## config.mk

```make
export PLATFORM = ihp-sg13g2
export DESIGN_NAME = controller
export DESIGN_NICKNAME = d
export VERILOG_FILES = /design/src/rtl/cpu_pkg.sv /design/src/rtl/controller.sv
export SDC_FILE = /design/constraint.sdc
export NUM_CORES = 1
export LEC_CHECK = 0
export ABC_AREA = 1
export BUFFER_PORTS_ARGS = -buffer_cell sg13g2_buf_1
export CORE_AREA = 20 20 83 86
export CTS_BUF_LIST = sg13g2_buf_4 sg13g2_buf_8
export DETAILED_ROUTE_END_ITERATION = 8
export DIE_AREA = 0 0 103 106
export GPL_TIMING_DRIVEN = 0
export SETUP_SLACK_MARGIN = 0.15
export SKIP_LAST_GASP = 1
export SYNTH_ARGS = -nofsm -noshare
export SYNTH_HDL_FRONTEND = slang
export SYNTH_SLANG_ARGS = --single-unit
```

## constraint.sdc

```tcl
create_clock -name clk -period 0.9 [get_ports clk]
set_input_delay 0.18 -clock clk [delete_from_list [all_inputs] [get_ports clk]]
set_output_delay 0.18 -clock clk [all_outputs]
set_load 0.005 [all_outputs]
```

## src/rtl/cpu_pkg.sv

```systemverilog
// Shared VeriRISC types: instruction opcodes, sequencer phases and the
// decode helper that classifies accumulator-loading instructions.
package cpu_pkg;

   typedef enum logic [2:0] {
      HLT = 3'd0,
      SKZ = 3'd1,
      ADD = 3'd2,
      AND = 3'd3,
      XOR = 3'd4,
      LDA = 3'd5,
      STO = 3'd6,
      JMP = 3'd7
   } opcode_t;

   typedef enum logic [2:0] {
      INST_ADDR  = 3'd0,
      INST_FETCH = 3'd1,
      INST_LOAD  = 3'd2,
      IDLE       = 3'd3,
      OP_ADDR    = 3'd4,
      OP_FETCH   = 3'd5,
      ALU_OP     = 3'd6,
      STORE      = 3'd7
   } phase_t;

   // Instructions that fetch an operand from memory into the accumulator.
   function automatic logic is_aluop(input opcode_t op);
      return (op == ADD) || (op == AND) || (op == XOR) || (op == LDA);
   endfunction

endpackage

```

## src/rtl/controller.sv

```systemverilog
// VeriRISC instruction sequencer: an 8-phase fetch/execute ring plus a halted
// flag, decoded combinationally into single-cycle datapath strobes.
module controller
   import cpu_pkg::*;
#(
   parameter int PHASES = 8
) (
   input  logic       clk,
   input  logic       rst_,
   input  logic [2:0] opcode,
   input  logic       zero,
   output logic       mem_rd,
   output logic       load_ir,
   output logic       halt,
   output logic       inc_pc,
   output logic       load_ac,
   output logic       load_pc,
   output logic       mem_wr,
   output logic [2:0] phase
);

   phase_t  phase_q, phase_d;
   logic    halted_q, halted_d;
   opcode_t op;
   logic    aluop;

   assign op    = opcode_t'(opcode);
   assign aluop = is_aluop(op);
   assign phase = phase_q;

   // NOTE: state registers use non-blocking assignments so every flop samples
   // the pre-edge value of its neighbours, independent of block ordering.
   always_ff @(posedge clk or negedge rst_) begin
      if (!rst_) begin
         phase_q  <= INST_ADDR;
         halted_q <= 1'b0;
      end else begin
         phase_q  <= phase_d;
         halted_q <= halted_d;
      end
   end

   // NOTE: every output of this block is given a default first, so no path
   // through the case statement can leave a signal unassigned and infer a latch.
   always_comb begin
      phase_d  = phase_q;
      halted_d = halted_q;
      mem_rd   = 1'b0;
      load_ir  = 1'b0;
      halt     = 1'b0;
      inc_pc   = 1'b0;
      load_ac  = 1'b0;
      load_pc  = 1'b0;
      mem_wr   = 1'b0;

      if (halted_q) begin
         // Frozen in OP_FETCH; only reset leaves this state.
         halt = 1'b1;
      end else begin
         phase_d = phase_t'(3'(phase_q + 3'd1));
         unique case (phase_q)
            INST_ADDR: ;
            INST_FETCH: mem_rd = 1'b1;
            INST_LOAD, IDLE: begin
               mem_rd  = 1'b1;
               load_ir = 1'b1;
            end
            OP_ADDR: begin
               inc_pc = 1'b1;
               if (op == HLT) begin
                  halt     = 1'b1;
                  halted_d = 1'b1;
               end
            end
            OP_FETCH: mem_rd = aluop;
            ALU_OP: begin
               mem_rd  = aluop;
               load_ac = aluop;
               inc_pc  = (op == SKZ) && zero;
               load_pc = (op == JMP);
            end
            STORE: begin
               mem_rd  = aluop;
               load_ac = aluop;
               // The PC gives load priority, so inc_pc alongside load_pc is harmless.
               inc_pc  = (op == JMP);
               load_pc = (op == JMP);
               mem_wr  = (op == STO);
            end
         endcase
      end
   end

   a_rd_wr_exclusive: assert property (@(posedge clk) disable iff (!rst_)
      !(mem_rd && mem_wr));

   a_load_ir_phase: assert property (@(posedge clk) disable iff (!rst_)
      load_ir |-> (phase_q == INST_LOAD || phase_q == IDLE));

   a_phase_known: assert property (@(posedge clk) disable iff (!rst_)
      !$isunknown(phase_q) && (int'(phase_q) < PHASES));

endmodule

```

==> metrics, run 1 <==
router iterations before antenna repair=3; Crit. End Element=output port; WL final=1.51 mm; Netlist Area Pre-Place=around 520 um2; maximum level of the CTS H-tree=1; Fin. Hold Viols=0; CTS tree=done; die area=10,900 um2; portion of synthesized cell area occupied by the leading cell type=37.6%; ratio of total power to cell area=~520 nW/um2; via count of the first global-routing pass=approximately 400; initial drt markers=25; synthesized netlist net count=46; CTS sink count=4; count of inserted antenna diode cells=0; Total Routing Usage GR=2.11%; number of remaining DRC errors=0; outcome=finished, violations left; residual overflow from global routing=0; Worst Path Max Fanout=4; fin worst setup slack=-39.5 ps; Post-layout nets=80; final-report setup violation count=5; clock transition at the register clock pins on the worst setup and hold paths after CTS=30 ps; total number of yosys warnings=1; tapcells inserted=0; Fin Clk Skew=1.84 ps; Final Max Tran Viols=0; Max Cap Violations=0; CTS buffer count=3; area delta synth->final=57.1%; Vias=361; peak ir drop on the vdd network=about 2300 uV; share of final-layout standard cells stronger than drive strength 1=44.4%; type of the worst setup path=flop to output port; area of all placed cells without fillers=818 um2; violations in the final reports=negative setup slack; clock network latency to the later pin of the worst-skew pair=~160 ps; count of unique library cells instantiated by Yosys=17; maximum clock rate=approximately 1.1 GHz; sort of element at the start of the critical path=flop; number of placed I/O pins=16; Post-CTS Hold Fix Bufs=0; register bit total from synthesis=4; initial antenna violation count=0; average via count per standard cell=5.01; setup repair after global routing missed its margin=yes; die outline width=103 um; post-place instance area=630 um2; fin crit period=940 ps; final clock period utilization by the worst path=104%; leakage component of the power=188 nW; count of antenna-violating nets left after detailed routing=0; transition time of the tightest slew-check pin=between 100 and 150 ps; Seq/Total Area, Yosys=37.6%; worst rel slew slack=95.4%; most instantiated flip-flop cell in the synthesis netlist=sg13g2_dfrbpq_1; cell at the root of the clock tree=sg13g2_buf_4; chip height=106 um; largest net degree at the start of global routing=6; pins over their fanout limit=0; drt wl/cell=21.0 um; core box area=approximately 3800 um2; initial core utilization=13.8%; final core utilization=21.7%; number of placement rows=16; top cells by area in the synthesized netlist=sg13g2_dfrbpq_1, sg13g2_nand2_1, sg13g2_nor2b_1; count of buffers inserted at the top-level ports=15; first-pass GRT wire length=2.38 mm; final weighted congestion of routability-driven global placement=0.527; maximum clock path buffer count=2; required time of the worst setup path=720 ps; area leader, netlist=sg13g2_dfrbpq_1; Filler Cells Inserted=274; Post-Synthesis Mean Instance Area=13.0 um2; estimated wirelength of the detail-placed design=1.12 mm; gate count after technology mapping=40; worst-case setup slack after placement=52.1 ps; class of the tightest hold or removal check=primary input to asynchronous set/reset pin; arrival time worst endpoint=around 760 ps
==> synthesized netlist by cell type (2+ instances only) <==
cell and instances:
sg13g2_nor2b_1 4, sg13g2_a21oi_1 2, sg13g2_nand2_2 3, sg13g2_inv_4 2
sg13g2_nand3_1 2, sg13g2_inv_1 4, sg13g2_nor2_2 2, sg13g2_nand2_1 6
sg13g2_dfrbpq_1 4, sg13g2_nor2_1 4
==> power by group <==
group | switching (mW) | internal, mW | total, mW
combinational | 0.0111 | 0.00872 | 0.0198
sequential | 0 | 0.235 | 0.235
clock | 0.0521 | 0.121 | 0.173
==> stage by stage <==
| step | power, mW | hold WS, ps | instances | setup TNS, ps |
|---|---|---|---|---|
| after global placement | 0.255 | 287 | 55 | 0 |
| after detailed placement | 0.256 | 291 | 55 | 0 |
| after CTS | 0.429 | 270 | 68 | -88.0 |
| after floorplan | 0.245 | 277 | 40 | 0 |
| final | 0.428 | 270 | 72 | -87.4 |
| after global routing | 0.445 | 283 | 72 | -448 |
==> final cells by class <==
class                           count  area (um2)  share of cell area, %
Multi-Input combinational cell     30         296                   36.1
Timing Repair Buffer               29         230                   28.2
Sequential cell                     4         203                   24.8
Inverter                            6        45.4                   5.54
Clock buffer                        3        43.5                   5.32
==> timing repair <==
action | 4_1_cts | 5_1_grt
setup endpoints to repair | 7 | 9
pin swaps | 7 | 4
resized for setup | 12 | 7
setup buffers | 10 | 4
hold endpoints to repair | 0 | 0
==> cell families (layout without fill, tap and decap cells) <==
logic type | Yosys count | after routing | share of synthesized area [%]
buffers and inverters | 6 | 38 | 8.36
AO/OA/AOI/OAI | 4 | 4 | 7.31
AND/OR/NAND/NOR | 25 | 25 | 43.9
flip-flops | 4 | 4 | 37.6
XOR/XNOR | 1 | 1 | 2.79
==> state kept, by name, summed over array words and instances (netlist names) <==
name and flops:
halted_q 1, phase 3
==> routing by layer <==
| layer | routed length (um) | part of all wire, % | GRT usage [%] |
|---|---|---|---|
| Metal2 | 696 | 46 | 4.23 |
| Metal3 | 804 | 53 | 4.18 |
| Metal4 | 10 | 0.66 | 0 |
| Metal5 | 0 | 0 | 0 |
==> layout by cell type, fill, tap and decap left out, types with 2 or more instances in the layout <==
cell	synthesis	final
sg13g2_buf_1	0	18
sg13g2_buf_2	0	11
sg13g2_nand2_2	3	5
sg13g2_nor2_2	2	4
sg13g2_nand2_1	6	4
sg13g2_nor2b_1	4	4
sg13g2_dfrbpq_2	0	4
sg13g2_inv_1	4	3
sg13g2_buf_4	0	3
sg13g2_inv_4	2	2
sg13g2_nor2_1	4	2
sg13g2_nand3_1	2	2
sg13g2_a21oi_1	2	2
==> path summary, 6_finish.rpt <==
| kind | slack, ps | startpoint | end | cells after the start |
|---|---|---|---|---|
| max | -40 | phase[2] | inc_pc | 6 |
| max in group asynchronous | 610 | rst_ | phase[1] | 1 |
| min reg2reg | 350 | halted_q | phase[0] | 2 |
| max reg2reg | 210 | phase[1] | phase[2] | 5 |
| min in group clk | 300 | opcode[2] | halted_q | 4 |
| min | 270 | rst_ | halted_q | 1 |
==> worst max-delay path: stages (launching register included) <==
cell             delay (ps)
sg13g2_dfrbpq_2         200
sg13g2_inv_4             40
sg13g2_nor2_2            60
sg13g2_nand3_1           80
sg13g2_nor2b_1           80
sg13g2_nor2b_1           60
sg13g2_buf_2             80
No activity file was read; power rests on OpenSTA's default activity.
==> inputs of run 2 (changes only) <==
BUFFER_PORTS_ARGS = unset   (was -buffer_cell sg13g2_buf_1)
CAP_MARGIN = 20   (was unset)
CTS_BUF_LIST = unset   (was sg13g2_buf_4 sg13g2_buf_8)
DONT_BUFFER_PORTS = 1   (was unset)
==> run 2 against run 1 <==
The run now ends clean. Register-to-register slack got worse by 40 ps. Combinational power is 40% lower. Total power is 16% lower. Clock skew fell by 1.4 ps. Largest cell class unchanged. Fmax increased by 5.6%. Routed wire length shrank 11%. Die area stayed put. Count of clock-buffer cells in the layout unchanged.
==> metrics, run 2 (same netlist as run 1, synthesis figures left out) <==
peak ir drop on the vdd network=3910 uV (+67%); required time of the worst setup path=720 ps (about the same); Comb pwr share=3.3% (-1.3 points); number of remaining DRC errors=0 (unchanged); via count of the first global-routing pass=296 (-26%); drt wl/cell=28.7 um (+37%); Worst Path Max Fanout=5 (+1); router iterations before antenna repair=4 (+1); CTS tree=done; count of buffers inserted at the top-level ports=0 (-15); final core utilization=16.1% (-5.6 points); switching share of power=14.4% (-0.33 points); final clock period utilization by the worst path=98.8% (-5.6 points); sort of element at the start of the critical path=flop; chip height=106 um (unchanged); CTS buffer count=3 (unchanged); Crit Reg-Reg Endpoint=halted_q; initial drt markers=31 (+24%); wire length on Metal2=595 um (-15%); count of placed standard cells in the final layout, fillers left out=47 (-35%); ratio of total power to cell area=589 nW/um2 (+13%); Metal4 WL post-DR=30 um (+200%); CTS sink count=4 (unchanged); Power Internal=306 uW (-16%); area delta synth->final=16.7%; startpoint of the most critical register-to-register path=phase[2]; cell at the root of the clock tree=sg13g2_buf_2; maximum clock rate=1.12 GHz (+5.6%); die outline width=103 um (unchanged); Buf/Inv on CP=1 (-1); most frequent cells in the layout=sg13g2_nand2_2, sg13g2_nor2_2, sg13g2_nand2_1, sg13g2_dfrbpq_2, sg13g2_buf_1; fin crit period=889 ps (-50.1 ps); Max Cap Violations=0 (unchanged); sequential share of power=65.7% (+11 points); maximum level of the CTS H-tree=1 (unchanged); Fin. Hold Viols=0 (unchanged); max FFs per register=3 (unchanged); arrival time worst endpoint=710 ps (-50 ps); pins over their fanout limit=0 (unchanged); worst-case setup slack after placement=60.3 ps (+8.23 ps); Total Routing Usage GR=1.93% (-0.18 points); initial antenna violation count=0 (unchanged); tapcells inserted=0 (unchanged); Placed Instances=40 (-27%); worst rel slew slack=93.1% (-2.3 points); Fin Clk Skew=0.485 ps (-1.36 ps); number of placement rows=16 (unchanged); largest net degree at the start of global routing=7 (+1); class of the tightest hold or removal check=primary input to asynchronous set/reset pin; average via count per standard cell=5.53 (+10%); core box area=3770 um2 (unchanged); worst reg-to-reg path cell count=4 (-1); outcome=completed; clock transition at the register clock pins on the worst setup and hold paths after CTS=30 ps (about the same); fin worst setup slack=10.6 ps (+50.1 ps); setup repair after global routing missed its margin=yes; count of inserted antenna diode cells=0 (unchanged); final-report setup violation count=0 (-5); worst path cell trace=inv_4 -> nor2_2 -> nand3_1 -> nor2b_1 -> nor2b_2; residual overflow from global routing=0 (unchanged); leading cell type in the layout, fill and taps excluded=sg13g2_nand2_2; largest incremental delay on the critical path=230 ps (+30 ps); maximum clock path buffer count=2 (unchanged); initial core utilization=13.8% (unchanged); first-pass GRT wire length=2.01 mm (-15%); Crit. End Element=output port; Metal3 routed WL=726 um (-9.7%); share of final-layout standard cells stronger than drive strength 1=48.9% (+4.5 points); final weighted congestion of routability-driven global placement=0.523 (-0.83%); count of antenna-violating nets left after detailed routing=0 (unchanged); Worst path slowest cell=sg13g2_dfrbpq_2; post-layout total power=358 uW (-16%); delay-heaviest family, CP=simple AND/OR/NAND/NOR gates; Vias=260 (-28%); WL final=1.35 mm (-11%); clock network latency to the later pin of the worst-skew pair=140 ps (-20 ps); Final Hold Slack=138 ps (-132 ps); estimated wirelength of the detail-placed design=1.12 mm (about the same); number of placed I/O pins=16 (unchanged); slack of the worst reg-to-reg path=170 ps (-40 ps); die area=10,900 um2 (unchanged); switching power=51.6 uW (-18%); leakage component of the power=199 nW (+6.1%); type of the worst setup path=flop to output port; Final Max Tran Viols=0 (unchanged); power share of the clock group=31.0% (-9.5 points); transition time of the tightest slew-check pin=173 ps (+57.5 ps); Post-layout nets=55 (-31%)
## run 2: cell types whose count changed in the layout (fill, tap and decap cells not counted), sizes merged
cell / previous run / this run
buf: 32 / 7
## run 2: how the worst max path moves through the flow
stage,startpoint,to,depth (start not counted)
finish,phase[2],inc_pc,5
global route,phase[2],halt,4
detailed placement,phase[2],inc_pc,5
floorplan,phase[2],inc_pc,5
global placement,phase[2],inc_pc,5
CTS,phase[2],halt,4
## run 2: power by group through the flow
stage / combinational (mW) / clock (mW) / sequential (mW)
floorplan: 0.00925 / 0 / 0.236
global placement: 0.0106 / 0 / 0.236
detailed placement: 0.0111 / 0 / 0.236
CTS: 0.0115 / 0.115 / 0.235
global route: 0.0134 / 0.128 / 0.235
finish: 0.0118 / 0.111 / 0.235
## run 2: routing by layer
metal	up-vias	GRT usage [%]	part of all wire (%)
Metal3	4	3.69	54
Metal2	114	4.05	44
Metal4	0	0	2.2
Metal1	142	-	-
Metal5	-	0	0
## run 2: per-stage QoR
stage | TNS (ps) | cell area [um2]
after global placement | 0 | 521
after CTS | -26.1 | 597
final | 0 | 608
after global routing | -166 | 608
after floorplan | 0 | 521
after detailed placement | 0 | 521
## run 2: what timing repair did
item / CTS / global route
setup buffers: 4 / 0
gates resized for setup: 8 / 3
gates cloned: 0 / 0
endpoints found under the setup margin: 8 / 8
pin swaps: 6 / 3
hold buffers: 0 / 0
## run 2: final cells by class
cell class | instances | area [um2]
clock buffers | 3 | 27.2
fillers | 281 | 3170
inverters | 6 | 45.4
multi-input cells | 30 | 303
flip-flops and latches | 4 | 203
repair buffers | 4 | 29.0
==> inputs of run 3 (changes only) <==
CORE_AREA = 24 24 87 90   (was 20 20 83 86)
DIE_AREA = 0 0 111 114   (was 0 0 103 106)
==> run 3 against run 2 <==
Non-clock buffer count is the same. Total power is 0.10% higher. First-iteration DRC count down 6.5%. Count of clock-buffer cells in the layout unchanged. Core utilization decreased by 0.27 points. Global-route usage fell by 0.33 points. Critical path depth is the same. Cell count did not move. Combinational power decreased by 7%. Sequential power hardly changed. Critical path type unchanged.
==> metrics, run 3 (same netlist as run 1, synthesis figures left out) <==
clock transition at the register clock pins on the worst setup and hold paths after CTS=30 ps (about the same); Crit. End Element=output port; clock network latency to the later pin of the worst-skew pair=140 ps (about the same); Total Negative Setup Slacks=0 ps (unchanged); transition time of the tightest slew-check pin=160 ps (-12.8 ps); average via count per standard cell=5.30 (-4.2%); share of final-layout standard cells stronger than drive strength 1=46.8% (-2.1 points); ratio of total power to cell area=595 nW/um2 (+1.0%); power share of the clock group=31.3% (+0.3 points); switching power=52.5 uW (+1.7%); Final Hold Slack=137 ps (-1.08 ps); sequential share of power=65.6% (about the same); slack of the worst reg-to-reg path=180 ps (about the same); count of buffers inserted at the top-level ports=0 (unchanged); arrival time worst endpoint=710 ps (about the same); max FFs per register=3 (unchanged); class of the tightest hold or removal check=primary input to asynchronous set/reset pin; Total Routing Usage GR=1.59% (-0.33 points); die outline width=111 um (+7.8%); Fin Clk Skew=2.60 ps (+2.12 ps); area delta synth->final=15.7%; Final Max Tran Viols=0 (unchanged); initial drt markers=29 (-6.5%); initial core utilization=13.7% (-0.11 points); first-pass GRT wire length=1.94 mm (-3.6%); leading cell type in the layout, fill and taps excluded=sg13g2_nand2_1; initial antenna violation count=0 (unchanged); estimated wirelength of the detail-placed design=1.18 mm (+5.8%); post-place instance area=521 um2 (unchanged); Fin. Hold Viols=0 (unchanged); drt wl/cell=29.5 um (+2.6%); tapcells inserted=0 (unchanged); Post-CTS Hold Fix Bufs=0 (unchanged); setup repair after global routing missed its margin=yes; Comb pwr share=3.1% (-0.2 points); die area=12,700 um2 (+16%); type of the worst setup path=flop to output port; number of placed I/O pins=16 (unchanged); leakage component of the power=198 nW (-0.83%); required time of the worst setup path=720 ps (about the same); startpoint of the most critical register-to-register path=phase[2]; router iterations before antenna repair=2 (-2); worst rel slew slack=93.6% (+0.51 points); Metal3 routed WL=783 um (+7.9%); Metal4 WL post-DR=0 um (-100%); number of placement rows=16 (unchanged); Power Internal=305 uW (-0.17%); wire length on Metal2=603 um (+1.3%); worst reg-to-reg path cell count=4 (unchanged); WL final=1.39 mm (+2.6%); maximum clock path buffer count=2 (unchanged); post-layout total power=358 uW (+0.10%); pins over their fanout limit=0 (unchanged); sort of element at the start of the critical path=flop; CTS sink count=4 (unchanged); number of remaining DRC errors=0 (unchanged); Max Cap Violations=0 (unchanged); maximum clock rate=1.12 GHz (-0.58%); Crit Reg-Reg Endpoint=halted_q; cell at the root of the clock tree=sg13g2_buf_2; outcome=completed; most frequent cells in the layout=sg13g2_nand2_1, sg13g2_nor2_2, sg13g2_nand2_2, sg13g2_buf_2, sg13g2_dfrbpq_2; count of antenna-violating nets left after detailed routing=0 (unchanged); final weighted congestion of routability-driven global placement=0.529 (+1.2%); worst path cell trace=inv_4 -> nor2_2 -> nand3_1 -> nor2b_1 -> nor2b_2; final-report setup violation count=0 (unchanged); area of all placed cells without fillers=602 um2 (-0.90%); count of inserted antenna diode cells=0 (unchanged); via count of the first global-routing pass=268 (-9.5%); Worst Path Max Fanout=5 (unchanged); switching share of power=14.7% (+0.23 points); maximum level of the CTS H-tree=1 (unchanged); core box area=3800 um2 (+0.77%); timing endpoint of the critical path=inc_pc; Worst path slowest cell=sg13g2_dfrbpq_2; final clock period utilization by the worst path=99.4% (+0.57 points); CTS buffer count=3 (unchanged); residual overflow from global routing=0 (unchanged); largest net degree at the start of global routing=7 (unchanged); fin crit period=895 ps (+5.15 ps); peak ir drop on the vdd network=1230 uV (-69%); critical path launch point=phase[2]; Vias=249 (-4.2%); chip height=114 um (+7.5%); largest incremental delay on the critical path=230 ps (about the same); CTS tree=done; Post-layout nets=55 (unchanged)
## run 3: cell types whose count changed in the layout (fill, tap and decap cells not counted)
cell,delta
sg13g2_buf_2,+1
sg13g2_nand2_2,-1
sg13g2_buf_1,-1
sg13g2_nor2b_2,-1
sg13g2_nand2_1,+1
sg13g2_nor2b_1,+1
## run 3: cell type report
cell class              instances  area (um2)
fillers                       300        3200
multi-input cells              30         296
inverters                       6        45.4
clock buffers                   3        27.2
flip-flops and latches          4         203
repair buffers                  4        30.8
## run 3: how the worst min path moves through the flow
stage,startpoint,endpoint,slack (ps),depth (start not counted)
finish,rst_,phase[0],140,0
global route,rst_,phase[1],120,0
CTS,rst_,phase[0],140,0
detailed placement,rst_,phase[0],280,0
global placement,rst_,phase[0],280,0
floorplan,rst_,halted_q,280,0
## run 3: metrics by stage
step           utilization [%]  setup slack, ps  std cells
5_1_grt                   15.8            -92.5         47
3_5_place_dp              13.7             55.6         40
2_1_floorplan                -              193         40
4_1_cts                   15.5            -18.7         46
3_3_place_gp              13.7             64.2         40
6_report                  15.8             5.44         47
## run 3: power by group through the flow
stage / combinational [mW] / clock [mW] / sequential, mW
after floorplan: 0.00925 / 0 / 0.236
after global placement: 0.0106 / 0 / 0.236
after detailed placement: 0.0108 / 0 / 0.236
after CTS: 0.0112 / 0.114 / 0.235
after global routing: 0.0121 / 0.129 / 0.235
final: 0.0110 / 0.112 / 0.235
## run 3: repair_timing
item,CTS,global route
resized for setup,8,2
pin swaps,6,5
setup buffers,3,1
endpoints found under the setup margin,8,8
## run 3: layer usage
metal,part of all wire (%),vias to the layer above,global-route usage (%)
Metal5,0,-,0
Metal4,0,0,0
Metal3,56,0,3.41
Metal2,44,109,2.85
Metal1,-,140,-
## run 3: critical path, delay by kind of cell, from the launching register on
kind          cells  cell delay [ps]
simple gates      4              300
buf+inv           1               50
flops             1              230
